## src/rtl/product_accumulator.sv

```systemverilog
// Sums N_TERMS unsigned products into one result, with valid/ready on both sides and sticky overflow.
// Optional ACC_SATURATE_EN: clamp the accumulator at all-ones once it overflows instead of wrapping.
module product_accumulator #(
  parameter int unsigned PROD_W  = 8,
  parameter int unsigned ACC_W   = 12,
  parameter int unsigned N_TERMS = 4
) (
  input  logic              i_clk,
  input  logic              i_rst_n,
  input  logic              i_clear,
  input  logic              i_prod_valid,
  output logic              o_prod_ready,
  input  logic [PROD_W-1:0] i_product,
  output logic              o_sum_valid,
  input  logic              i_sum_ready,
  output logic [ACC_W-1:0]  o_sum,
  output logic              o_overflow,
  output logic [7:0]        o_term_count
);

  typedef enum logic [1:0] {StIdle, StAccum, StHold} state_e;

  state_e             state_q;
  logic [ACC_W-1:0]   acc_q;
  logic [7:0]         count_q;
  logic               sticky_q;
  logic [ACC_W-1:0]   sum_q;
  logic               ovf_q;
  logic               sum_valid_q;
  logic               prod_ready_q;

  logic               accept;
  logic [ACC_W:0]     sum_ext;
  logic               sticky_d;
  logic [ACC_W-1:0]   acc_add;
  logic [7:0]         count_next;
  logic               last_term;

  always_comb begin
    accept     = i_prod_valid & prod_ready_q;
    // One extra bit so the carry out of the top accumulator bit is visible.
    sum_ext    = {1'b0, acc_q} + {{(ACC_W + 1 - PROD_W){1'b0}}, i_product};
    sticky_d   = sticky_q | sum_ext[ACC_W];
`ifdef ACC_SATURATE_EN
    acc_add    = sticky_d ? {ACC_W{1'b1}} : sum_ext[ACC_W-1:0];
`else
    acc_add    = sum_ext[ACC_W-1:0];
`endif
    count_next = count_q + 8'd1;
    last_term  = (count_next == 8'(N_TERMS));
  end

  always_ff @(posedge i_clk or negedge i_rst_n) begin
    if (!i_rst_n) begin
      state_q      <= StIdle;
      acc_q        <= '0;
      count_q      <= '0;
      sticky_q     <= 1'b0;
      sum_q        <= '0;
      ovf_q        <= 1'b0;
      sum_valid_q  <= 1'b0;
      prod_ready_q <= 1'b0;
    end else if (i_clear) begin
      state_q      <= StIdle;
      acc_q        <= '0;
      count_q      <= '0;
      sticky_q     <= 1'b0;
      sum_q        <= '0;
      ovf_q        <= 1'b0;
      sum_valid_q  <= 1'b0;
      prod_ready_q <= 1'b1;
    end else begin
      case (state_q)
        StIdle, StAccum: begin
          prod_ready_q <= 1'b1;
          if (accept) begin
            acc_q    <= acc_add;
            count_q  <= count_next;
            sticky_q <= sticky_d;
            if (last_term) begin
              sum_q        <= acc_add;
              ovf_q        <= sticky_d;
              sum_valid_q  <= 1'b1;
              prod_ready_q <= 1'b0;
              state_q      <= StHold;
            end else begin
              state_q <= StAccum;
            end
          end
        end
        StHold: begin
          // Ready comes back one cycle after the handshake; no same-cycle bypass.
          if (i_sum_ready) begin
            sum_valid_q  <= 1'b0;
            acc_q        <= '0;
            count_q      <= '0;
            sticky_q     <= 1'b0;
            prod_ready_q <= 1'b1;
            state_q      <= StIdle;
          end
        end
        default: begin
          state_q      <= StIdle;
          acc_q        <= '0;
          count_q      <= '0;
          sticky_q     <= 1'b0;
          sum_valid_q  <= 1'b0;
          prod_ready_q <= 1'b1;
        end
      endcase
    end
  end

  assign o_prod_ready = prod_ready_q;
  assign o_sum_valid  = sum_valid_q;
  assign o_sum        = sum_q;
  assign o_overflow   = ovf_q;
  assign o_term_count = count_q;

endmodule

```

## config.mk

```make
export PLATFORM = ihp-sg13g2
export DESIGN_NAME = product_accumulator
export DESIGN_NICKNAME = d
export VERILOG_FILES = /design/src/rtl/product_accumulator.sv
export SDC_FILE = /design/constraint.sdc
export NUM_CORES = 1
export LEC_CHECK = 0
export BUFFER_PORTS_ARGS = -buffer_cell sg13g2_buf_2
export CORE_MARGIN = 20
export CORE_UTILIZATION = 40
export DETAILED_ROUTE_END_ITERATION = 8
export PLACE_DENSITY = 0.67
export SLEW_MARGIN = 20
export SYNTH_ARGS = -nofsm -noshare
export SYNTH_HDL_FRONTEND = slang
export SYNTH_SLANG_ARGS = --single-unit
```

## constraint.sdc

```tcl
create_clock -name i_clk -period 1.45 [get_ports i_clk]
set_input_delay 0.0725 -clock i_clk [delete_from_list [all_inputs] [get_ports i_clk]]
set_output_delay 0.0725 -clock i_clk [all_outputs]
set_load 0.005 [all_outputs]
```

==> results by group, run 1 <==
Outcome
  – Outcome: finished clean

Floorplan
  – Die W: 143 µm
  – I/O pins: 36
  – Die ar.: 20500 µm²
  – Die Span Y: 143 µm
  – Core ar.: 10100 µm²
  – Initial Util: 42.2%
  – TAP cells: 0
  – Row cnt: 26

Drt
  – Metal2 Routed Length: 4550 µm
  – Via Count: 2265
  – DR iter-0 viols: 100
  – WL per Instance: 24.1 µm
  – Antenna Nets Post-Route: 0
  – Routed vias/inst: 6.22
  – Metal4 WL post-DR: 189 µm
  – Drc violations: 0
  – Routed length on Metal3: 4030 µm
  – Routed Wire Length: 8780 µm
  – DR pass1 iterations: 4

Final layout
  – Nets@finish: 377
  – Area Growth Syn to Fin: 15.9%
  – Finished Cell Area: 4940 µm²
  – N_diodes: 0
  – Post-route insts no fill: 364
  – Share of cells above drive strength 1: 18.7%
  – Finished Core Util: 48.9%

Synth
  – Mapped Cells: 289
  – Post-synth cell types: 33
  – Syn. warnings: 1
  – Sequential area share after synthesis: 43.7%
  – Netlist Area Pre-Place: 4260 µm²
  – Syn nets: 302
  – FF+latch count, synth: 38
  – Syn_area_per_cell: 14.7 µm²

STA
  – Min Clock Period, post-route: 1.38 ns
  – Final Slew Violations: 0
  – F_max: 722 MHz
  – Worst-Margin Slew: 0.368 ns
  – Worst Skew: 0.00775 ns
  – Final Worst Setup Slack: 0.0656 ns
  – Min Hold Slack: 0.0519 ns
  – Relative slew slack: 85.3%
  – Final Hold Fails: 0
  – Tcrit/Tclk final: 95.5%
  – Final setup viols: 0
  – Pins over their fanout limit: 0
  – Setup_tns: 0 ns

Critical path
  – Reg2reg path depth: 9
  – RR Endpoint: sticky_q$_DFFE_PN0P_
  – Worst EP required: 1.56 ns
  – Crit path kind: reg2reg
  – Startpoint Class: flop
  – CP max FO: 6
  – Data arrival, critical path: 1.49 ns
  – Worst R2R Start: acc_q[1]$_DFFE_PN0P_
  – Crit end category: flop
  – Setup slack, reg-to-reg: 0.07 ns

Clock network
  – # clock sinks: 38
  – CTS tree: done
  – H-tree levels: 3
  – CTS max path bufs: 2
  – Clk root buf: buf_4
  – TritonCTS Buffers: 9
  – Skew-Pair Late Insertion Delay: 0.24 ns
  – Clock transition at path regs: 0.04 ns

Power and ir drop
  – Gate power share: 19.0%
  – Power share of the clock group: 18.8%
  – Maximum vdd drop: 0.00731 V
  – Sw frac: 23.6%
  – Power Total: 2.60 mW
  – Static leakage: 342 nW
  – NetSw: 0.614 mW
  – Reg power frac: 62.2%
  – PwrDens: 526 nW/µm²
  – Cell Int Power: 1.98 mW

Global route
  – First-pass GRT wire length: 13700 µm
  – Total GRT Usage: 5.99%
  – Vias in the first global route: 2270
  – Initial antenna violation count: 0
  – Largest net degree at the start of global routing: 9
  – GR Overflow Total: 0

Placement
  – Buffers on Ports: 35
  – HPWL Detailed: 6620 µm
  – Cell Area, Placed: 4700 µm²
  – DP Worst Slack: 0.0357 ns
  – Placed Cells: 346
  – Final Wtd Congestion: 0.479

Min path
  – Hold EP: acc_q[0]$_DFFE_PN0P_
  – Min-Delay Startpoint: i_product[0]
  – Hold Crit Depth: 3
  – Worst Hold Class: in2reg

Job
  – Max-cap viol count: 0
==> power groups by stage <==
| stage | logic (mW) | clock network, mW | registers [mW] |
|---|---|---|---|
| after CTS | 0.475 | 0.495 | 1.61 |
| after detailed placement | 0.470 | 0 | 1.63 |
| after floorplan | 0.347 | 0 | 1.61 |
| after global routing | 0.559 | 0.529 | 1.62 |
| after global placement | 0.464 | 0 | 1.62 |
| final | 0.495 | 0.488 | 1.61 |
==> cells in the mapped netlist <==
cell       n  area share, %
xnor2_1    7            2.4
a21oi_2    3            1.0
and3_1     5            1.5
or3_1      1           0.30
and2_1     1           0.21
o21ai_1   36            7.7
buf_4      4            1.4
a22oi_1    5            1.3
inv_1     12            1.5
nor3_1    18            3.8
or4_1      1           0.34
nand3b_1   1           0.30
nand2_1   34            5.8
and3_2     3           0.89
inv_2      2           0.34
nor3_2     2           0.77
buf_1      6            1.0
a21oi_1   23            4.9
buf_2      2           0.43
nand3_1   18            3.8
buf_8      1           0.55
a21o_1    12            3.6
xor2_1     8            2.7
nor2_1    28            4.8
nand4_1    6            1.5
mux2_1     2           0.85
nand2b_1   1           0.21
or2_1      1           0.21
or2_2      1           0.26
nor2b_1    2           0.43
and4_1     2           0.68
dfrbpq_1  38             44
nor4_1     3           0.77
==> repair_timing <==
action,in CTS,in global routing
setup buffers,0,6
hold buffers,1,0
endpoints found under the setup margin,0,15
resized for setup,0,10
endpoints found under the hold margin,2,0
==> flip-flops by register name, summed over array words and instances (netlist names) <==
| name | cells |
|---|---|
| acc_q | 12 |
| o_sum | 12 |
| o_term_count | 8 |
| state_q | 2 |
| o_overflow | 1 |
| o_prod_ready | 1 |
| o_sum_valid | 1 |
| sticky_q | 1 |
==> layout by cell type, fill, tap and decap left out <==
cell type | Yosys | layout
or2_1 | 1 | 1
buf_4 | 4 | 11
nand4_1 | 6 | 6
a21oi_2 | 3 | 4
a21o_1 | 12 | 11
nor2b_1 | 2 | 2
nor2_1 | 28 | 28
mux2_1 | 2 | 2
or3_1 | 1 | 1
nand2_1 | 34 | 34
buf_1 | 6 | 34
or4_1 | 1 | 1
nand2b_1 | 1 | 1
nor3_1 | 18 | 18
inv_2 | 2 | 2
buf_2 | 2 | 40
xor2_1 | 8 | 8
and3_1 | 5 | 5
o21ai_1 | 36 | 36
nor4_1 | 3 | 2
dfrbpq_2 | 0 | 3
nor4_2 | 0 | 1
dlygate4sd3_1 | 0 | 1
nand3_1 | 18 | 18
a21oi_1 | 23 | 22
inv_1 | 12 | 14
and2_1 | 1 | 1
and4_1 | 2 | 2
nand3b_1 | 1 | 1
xnor2_1 | 7 | 7
and3_2 | 3 | 3
a21o_2 | 0 | 1
dfrbpq_1 | 38 | 35
or2_2 | 1 | 1
nor3_2 | 2 | 2
a22oi_1 | 5 | 5
==> final cells by class <==
cell class,instances,area [µm²]
fillers,619,5160
multi-input cells,224,2190
flip-flops and latches,38,1870
repair buffers,77,655
clock buffers,9,131
inverters,14,79.8
clock inverters,2,10.9
==> layer usage <==
layer / up-vias / track usage [%] / part of all wire (%)
Metal5: - / 0 / 0.13
Metal1: 1194 / - / -
Metal3: 27 / 9.67 / 46
Metal2: 1042 / 14.9 / 52
Metal4: 2 / 0 / 2.2
==> worst max-delay path, stage by stage (launching register included) <==
cell	delay [ns]
dfrbpq_2	0.21
a22oi_1	0.11
buf_1	0.12
nor3_2	0.11
nand3b_1	0.10
nand4_1	0.10
buf_2	0.12
a21oi_2	0.14
nand4_1	0.14
a22oi_1	0.09
==> worst max path at each step <==
stage                           endpoint                        start  slack, ns  depth (start not counted)
finish              sticky_q$_DFFE_PN0P_         acc_q[1]$_DFFE_PN0P_       0.07                          9
detailed placement  acc_q[6]$_DFFE_PN0P_         acc_q[1]$_DFFE_PN0P_       0.04                          7
global placement    acc_q[6]$_DFFE_PN0P_         acc_q[1]$_DFFE_PN0P_       0.06                          7
global route        sticky_q$_DFFE_PN0P_         acc_q[6]$_DFFE_PN0P_      -0.03                          7
CTS                 acc_q[6]$_DFFE_PN0P_         acc_q[1]$_DFFE_PN0P_       0.03                          7
floorplan           o_sum[8]$_DFFE_PN0P_  o_term_count[0]$_DFFE_PN0P_       0.04                          8
==> logic make-up (layout without fill, tap and decap cells) <==
group	count (synthesis)	after routing	share of synthesized area [%]
and+or+nand+nor	128	128	26.6
DFF	38	38	43.7
muxes	2	2	0.852
AOI/OAI and AO/OA	79	79	18.4
xor gates and xnor gates	15	15	5.11
buffers and inverters	27	102	5.24
No activity file was read; power rests on OpenSTA's default activity.
==> run 2, diff against run 1 <==
--- a/config.mk
+++ b/config.mk
@@ -6,10 +6,12 @@
 export NUM_CORES = 1
 export LEC_CHECK = 0
 export BUFFER_PORTS_ARGS = -buffer_cell sg13g2_buf_2
+export CELL_PAD_IN_SITES_DETAIL_PLACEMENT = 1
+export CELL_PAD_IN_SITES_GLOBAL_PLACEMENT = 2
 export CORE_MARGIN = 20
-export CORE_UTILIZATION = 40
+export CORE_UTILIZATION = 34
 export DETAILED_ROUTE_END_ITERATION = 8
-export PLACE_DENSITY = 0.67
+export PLACE_DENSITY = 0.83
 export SLEW_MARGIN = 20
 export SYNTH_ARGS = -nofsm -noshare
 export SYNTH_HDL_FRONTEND = slang
==> results by group, run 2 (synthesized netlist as in run 1, its figures left out) <==
Final layout
  – Multi-input logic area: 2180 µm² (was 2190 µm²)
  – N_diodes: 0 (unchanged)
  – Share of cells above drive strength 1: 17.8% (was 18.7%)
  – Nets@finish: 383 (was 377)
  – Finished Cell Area: 4960 µm² (was 4940 µm²)
  – Fillers: 882 (was 619)
  – Commonest non-fill, non-tap cells in the layout: buf_2, buf_1, o21ai_1, dfrbpq_1, nand2_1 (was buf_2, o21ai_1, dfrbpq_1)
  – Area Growth Syn to Fin: 16.4% (was 15.9%)
  – Finished Core Util: 42.0% (was 48.9%)
  – Register Area: 1870 µm² (about the same)
  – Most common cell after layout, fill and taps aside: buf_2 (unchanged)

Floorplan
  – Die Span Y: 152 µm (was 143 µm)
  – I/O pins: 36 (unchanged)
  – Die W: 152 µm (was 143 µm)
  – Row cnt: 28 (was 26)
  – TAP cells: 0 (unchanged)
  – Die ar.: 23100 µm² (was 20500 µm²)
  – Initial Util: 36.1% (was 42.2%)
  – Core ar.: 11800 µm² (was 10100 µm²)

Placement
  – Cell Area, Placed: 4720 µm² (was 4700 µm²)
  – Final Wtd Congestion: 0.496 (was 0.479)
  – HPWL Detailed: 7700 µm (was 6620 µm)
  – Buffers on Ports: 35 (unchanged)

STA
  – Final Hold Fails: 0 (unchanged)
  – Final Slew Violations: 0 (unchanged)
  – Final setup viols: 0 (unchanged)
  – Min Clock Period, post-route: 1.39 ns (was 1.38 ns)
  – F_max: 718 MHz (was 722 MHz)
  – Worst Skew: 0.00701 ns (was 0.00775 ns)
  – Pins over their fanout limit: 0 (unchanged)
  – Worst-Margin Slew: 0.267 ns (was 0.368 ns)
  – Relative slew slack: 89.3% (was 85.3%)
  – Tcrit/Tclk final: 96.1% (was 95.5%)

Job
  – Max-cap viol count: 0 (unchanged)

Min path
  – Worst Hold Class: in2reg (unchanged)

Drt
  – Routed vias/inst: 6.19 (was 6.22)
  – DR iter-0 viols: 116 (was 100)
  – Drc violations: 0 (unchanged)
  – Via Count: 2291 (was 2265)
  – WL per Instance: 26.3 µm (was 24.1 µm)
  – Routed Wire Length: 9740 µm (was 8780 µm)
  – Antenna Nets Post-Route: 0 (unchanged)
  – DR pass1 iterations: 4 (unchanged)

Critical path
  – Startpoint Class: flop (unchanged)
  – Worst EP required: 1.55 ns (was 1.56 ns)
  – Setup crit start: acc_q[1]$_DFFE_PN0P_ (unchanged)
  – Crit end category: flop (unchanged)
  – Crit path kind: reg2reg (unchanged)
  – Setup slack, reg-to-reg: 0.06 ns (was 0.07 ns)
  – RR Endpoint: acc_q[10]$_DFFE_PN0P_ (was sticky_q$_DFFE_PN0P_)
  – CP max FO: 6 (unchanged)
  – Worst R2R Start: acc_q[1]$_DFFE_PN0P_ (unchanged)
  – Data arrival, critical path: 1.49 ns (about the same)
  – CP endpoint: acc_q[10]$_DFFE_PN0P_ (was sticky_q$_DFFE_PN0P_)
  – Reg2reg path depth: 10 (was 9)

Power and ir drop
  – Reg power frac: 62.2% (about the same)
  – Sw frac: 23.4% (was 23.6%)
  – PwrDens: 522 nW/µm² (was 526 nW/µm²)
  – NetSw: 0.605 mW (was 0.614 mW)
  – Maximum vdd drop: 0.00377 V (was 0.00731 V)
  – Power Total: 2.59 mW (was 2.60 mW)
  – Power share of the clock group: 18.3% (was 18.8%)
  – Static leakage: 405 nW (was 342 nW)
  – Cell Int Power: 1.98 mW (about the same)
  – Gate power share: 19.5% (was 19.0%)

Global route
  – GR Overflow Total: 0 (unchanged)
  – Vias in the first global route: 2409 (was 2270)
  – Total GRT Usage: 5.87% (was 5.99%)
  – Largest net degree at the start of global routing: 9 (unchanged)
  – Initial antenna violation count: 0 (unchanged)
  – First-pass GRT wire length: 15600 µm (was 13700 µm)

Clock network
  – Skew-Pair Late Insertion Delay: 0.23 ns (was 0.24 ns)
  – CTS tree: done (unchanged)
  – TritonCTS Buffers: 9 (unchanged)
  – Clk root buf: buf_4 (unchanged)
  – H-tree levels: 3 (unchanged)
  – CTS max path bufs: 2 (unchanged)
  – # clock sinks: 38 (unchanged)
  – Clock transition at path regs: 0.05 ns (was 0.04 ns)

Outcome
  – Outcome: finished clean (unchanged)
run 2: cell count changes in the layout (fill, tap and decap cells not counted), sizes merged:
cell and delta:
buf +6
run 2: metal layers:
metal   up-vias  GRT usage, %  wire length, µm
Metal1     1204             -                -
Metal2     1055          14.5             5310
Metal3       32          9.41             4290
Metal4        0         0.177              141
Metal5        -             0                0
run 2: power by group through the flow:
stage,Clock [mW],Combinational [mW],Sequential [mW]
after floorplan,0,0.347,1.61
after global placement,0,0.485,1.62
after CTS,0.493,0.499,1.61
after detailed placement,0,0.496,1.62
after global routing,0.540,0.571,1.62
final,0.473,0.504,1.61
run 2: how the worst min path moves through the flow:
stage	start	to	slack [ns]	depth (start not counted)
after floorplan	i_rst_n	acc_q[0]$_DFFE_PN0P_	0.17	0
after global placement	i_clear	o_sum_valid$_DFFE_PN0P_	0.23	2
after detailed placement	i_clear	o_sum_valid$_DFFE_PN0P_	0.24	2
after CTS	i_product[0]	acc_q[0]$_DFFE_PN0P_	0.04	3
after global routing	i_sum_ready	o_sum_valid$_DFFE_PN0P_	0.04	4
final	i_product[0]	acc_q[0]$_DFFE_PN0P_	0.05	3
run 2: what timing repair did:
| item | CTS | global route |
|---|---|---|
| setup buffers | 0 | 8 |
| hold buffers | 1 | 0 |
| setup endpoints to repair | 0 | 14 |
| hold endpoints to repair | 1 | 0 |
| gates resized for setup | 0 | 7 |
run 2: through the flow:
stage	setup TNS, ns	hold WS (ns)	std cells	setup WS, ns
finish	0	0.0512	370	0.0569
detailed placement	0	0.239	350	0.0478
global placement	0	0.229	350	0.0542
CTS	0	0.0430	362	0.0322
global route	-0.113	0.0424	370	-0.0294
floorplan	0	0.170	289	0.0382
run 2: cell type report:
class,count,area share [%]
sequential,38,37.6
clock buffer,9,2.64
inverter,14,1.61
clock inverter,2,0.220
timing repair buffer,83,13.9
multi-input combinational,224,44.0
run 2: critical path: stages, from the launching register on:
cell and delay [ns]:
dfrbpq_1 0.20, a22oi_1 0.14, buf_1 0.11, nor3_2 0.10, nand3b_1 0.10, nand4_1 0.11, buf_2 0.12, a21oi_2 0.14
buf_1 0.11, nand3_1 0.08, o21ai_1 0.06
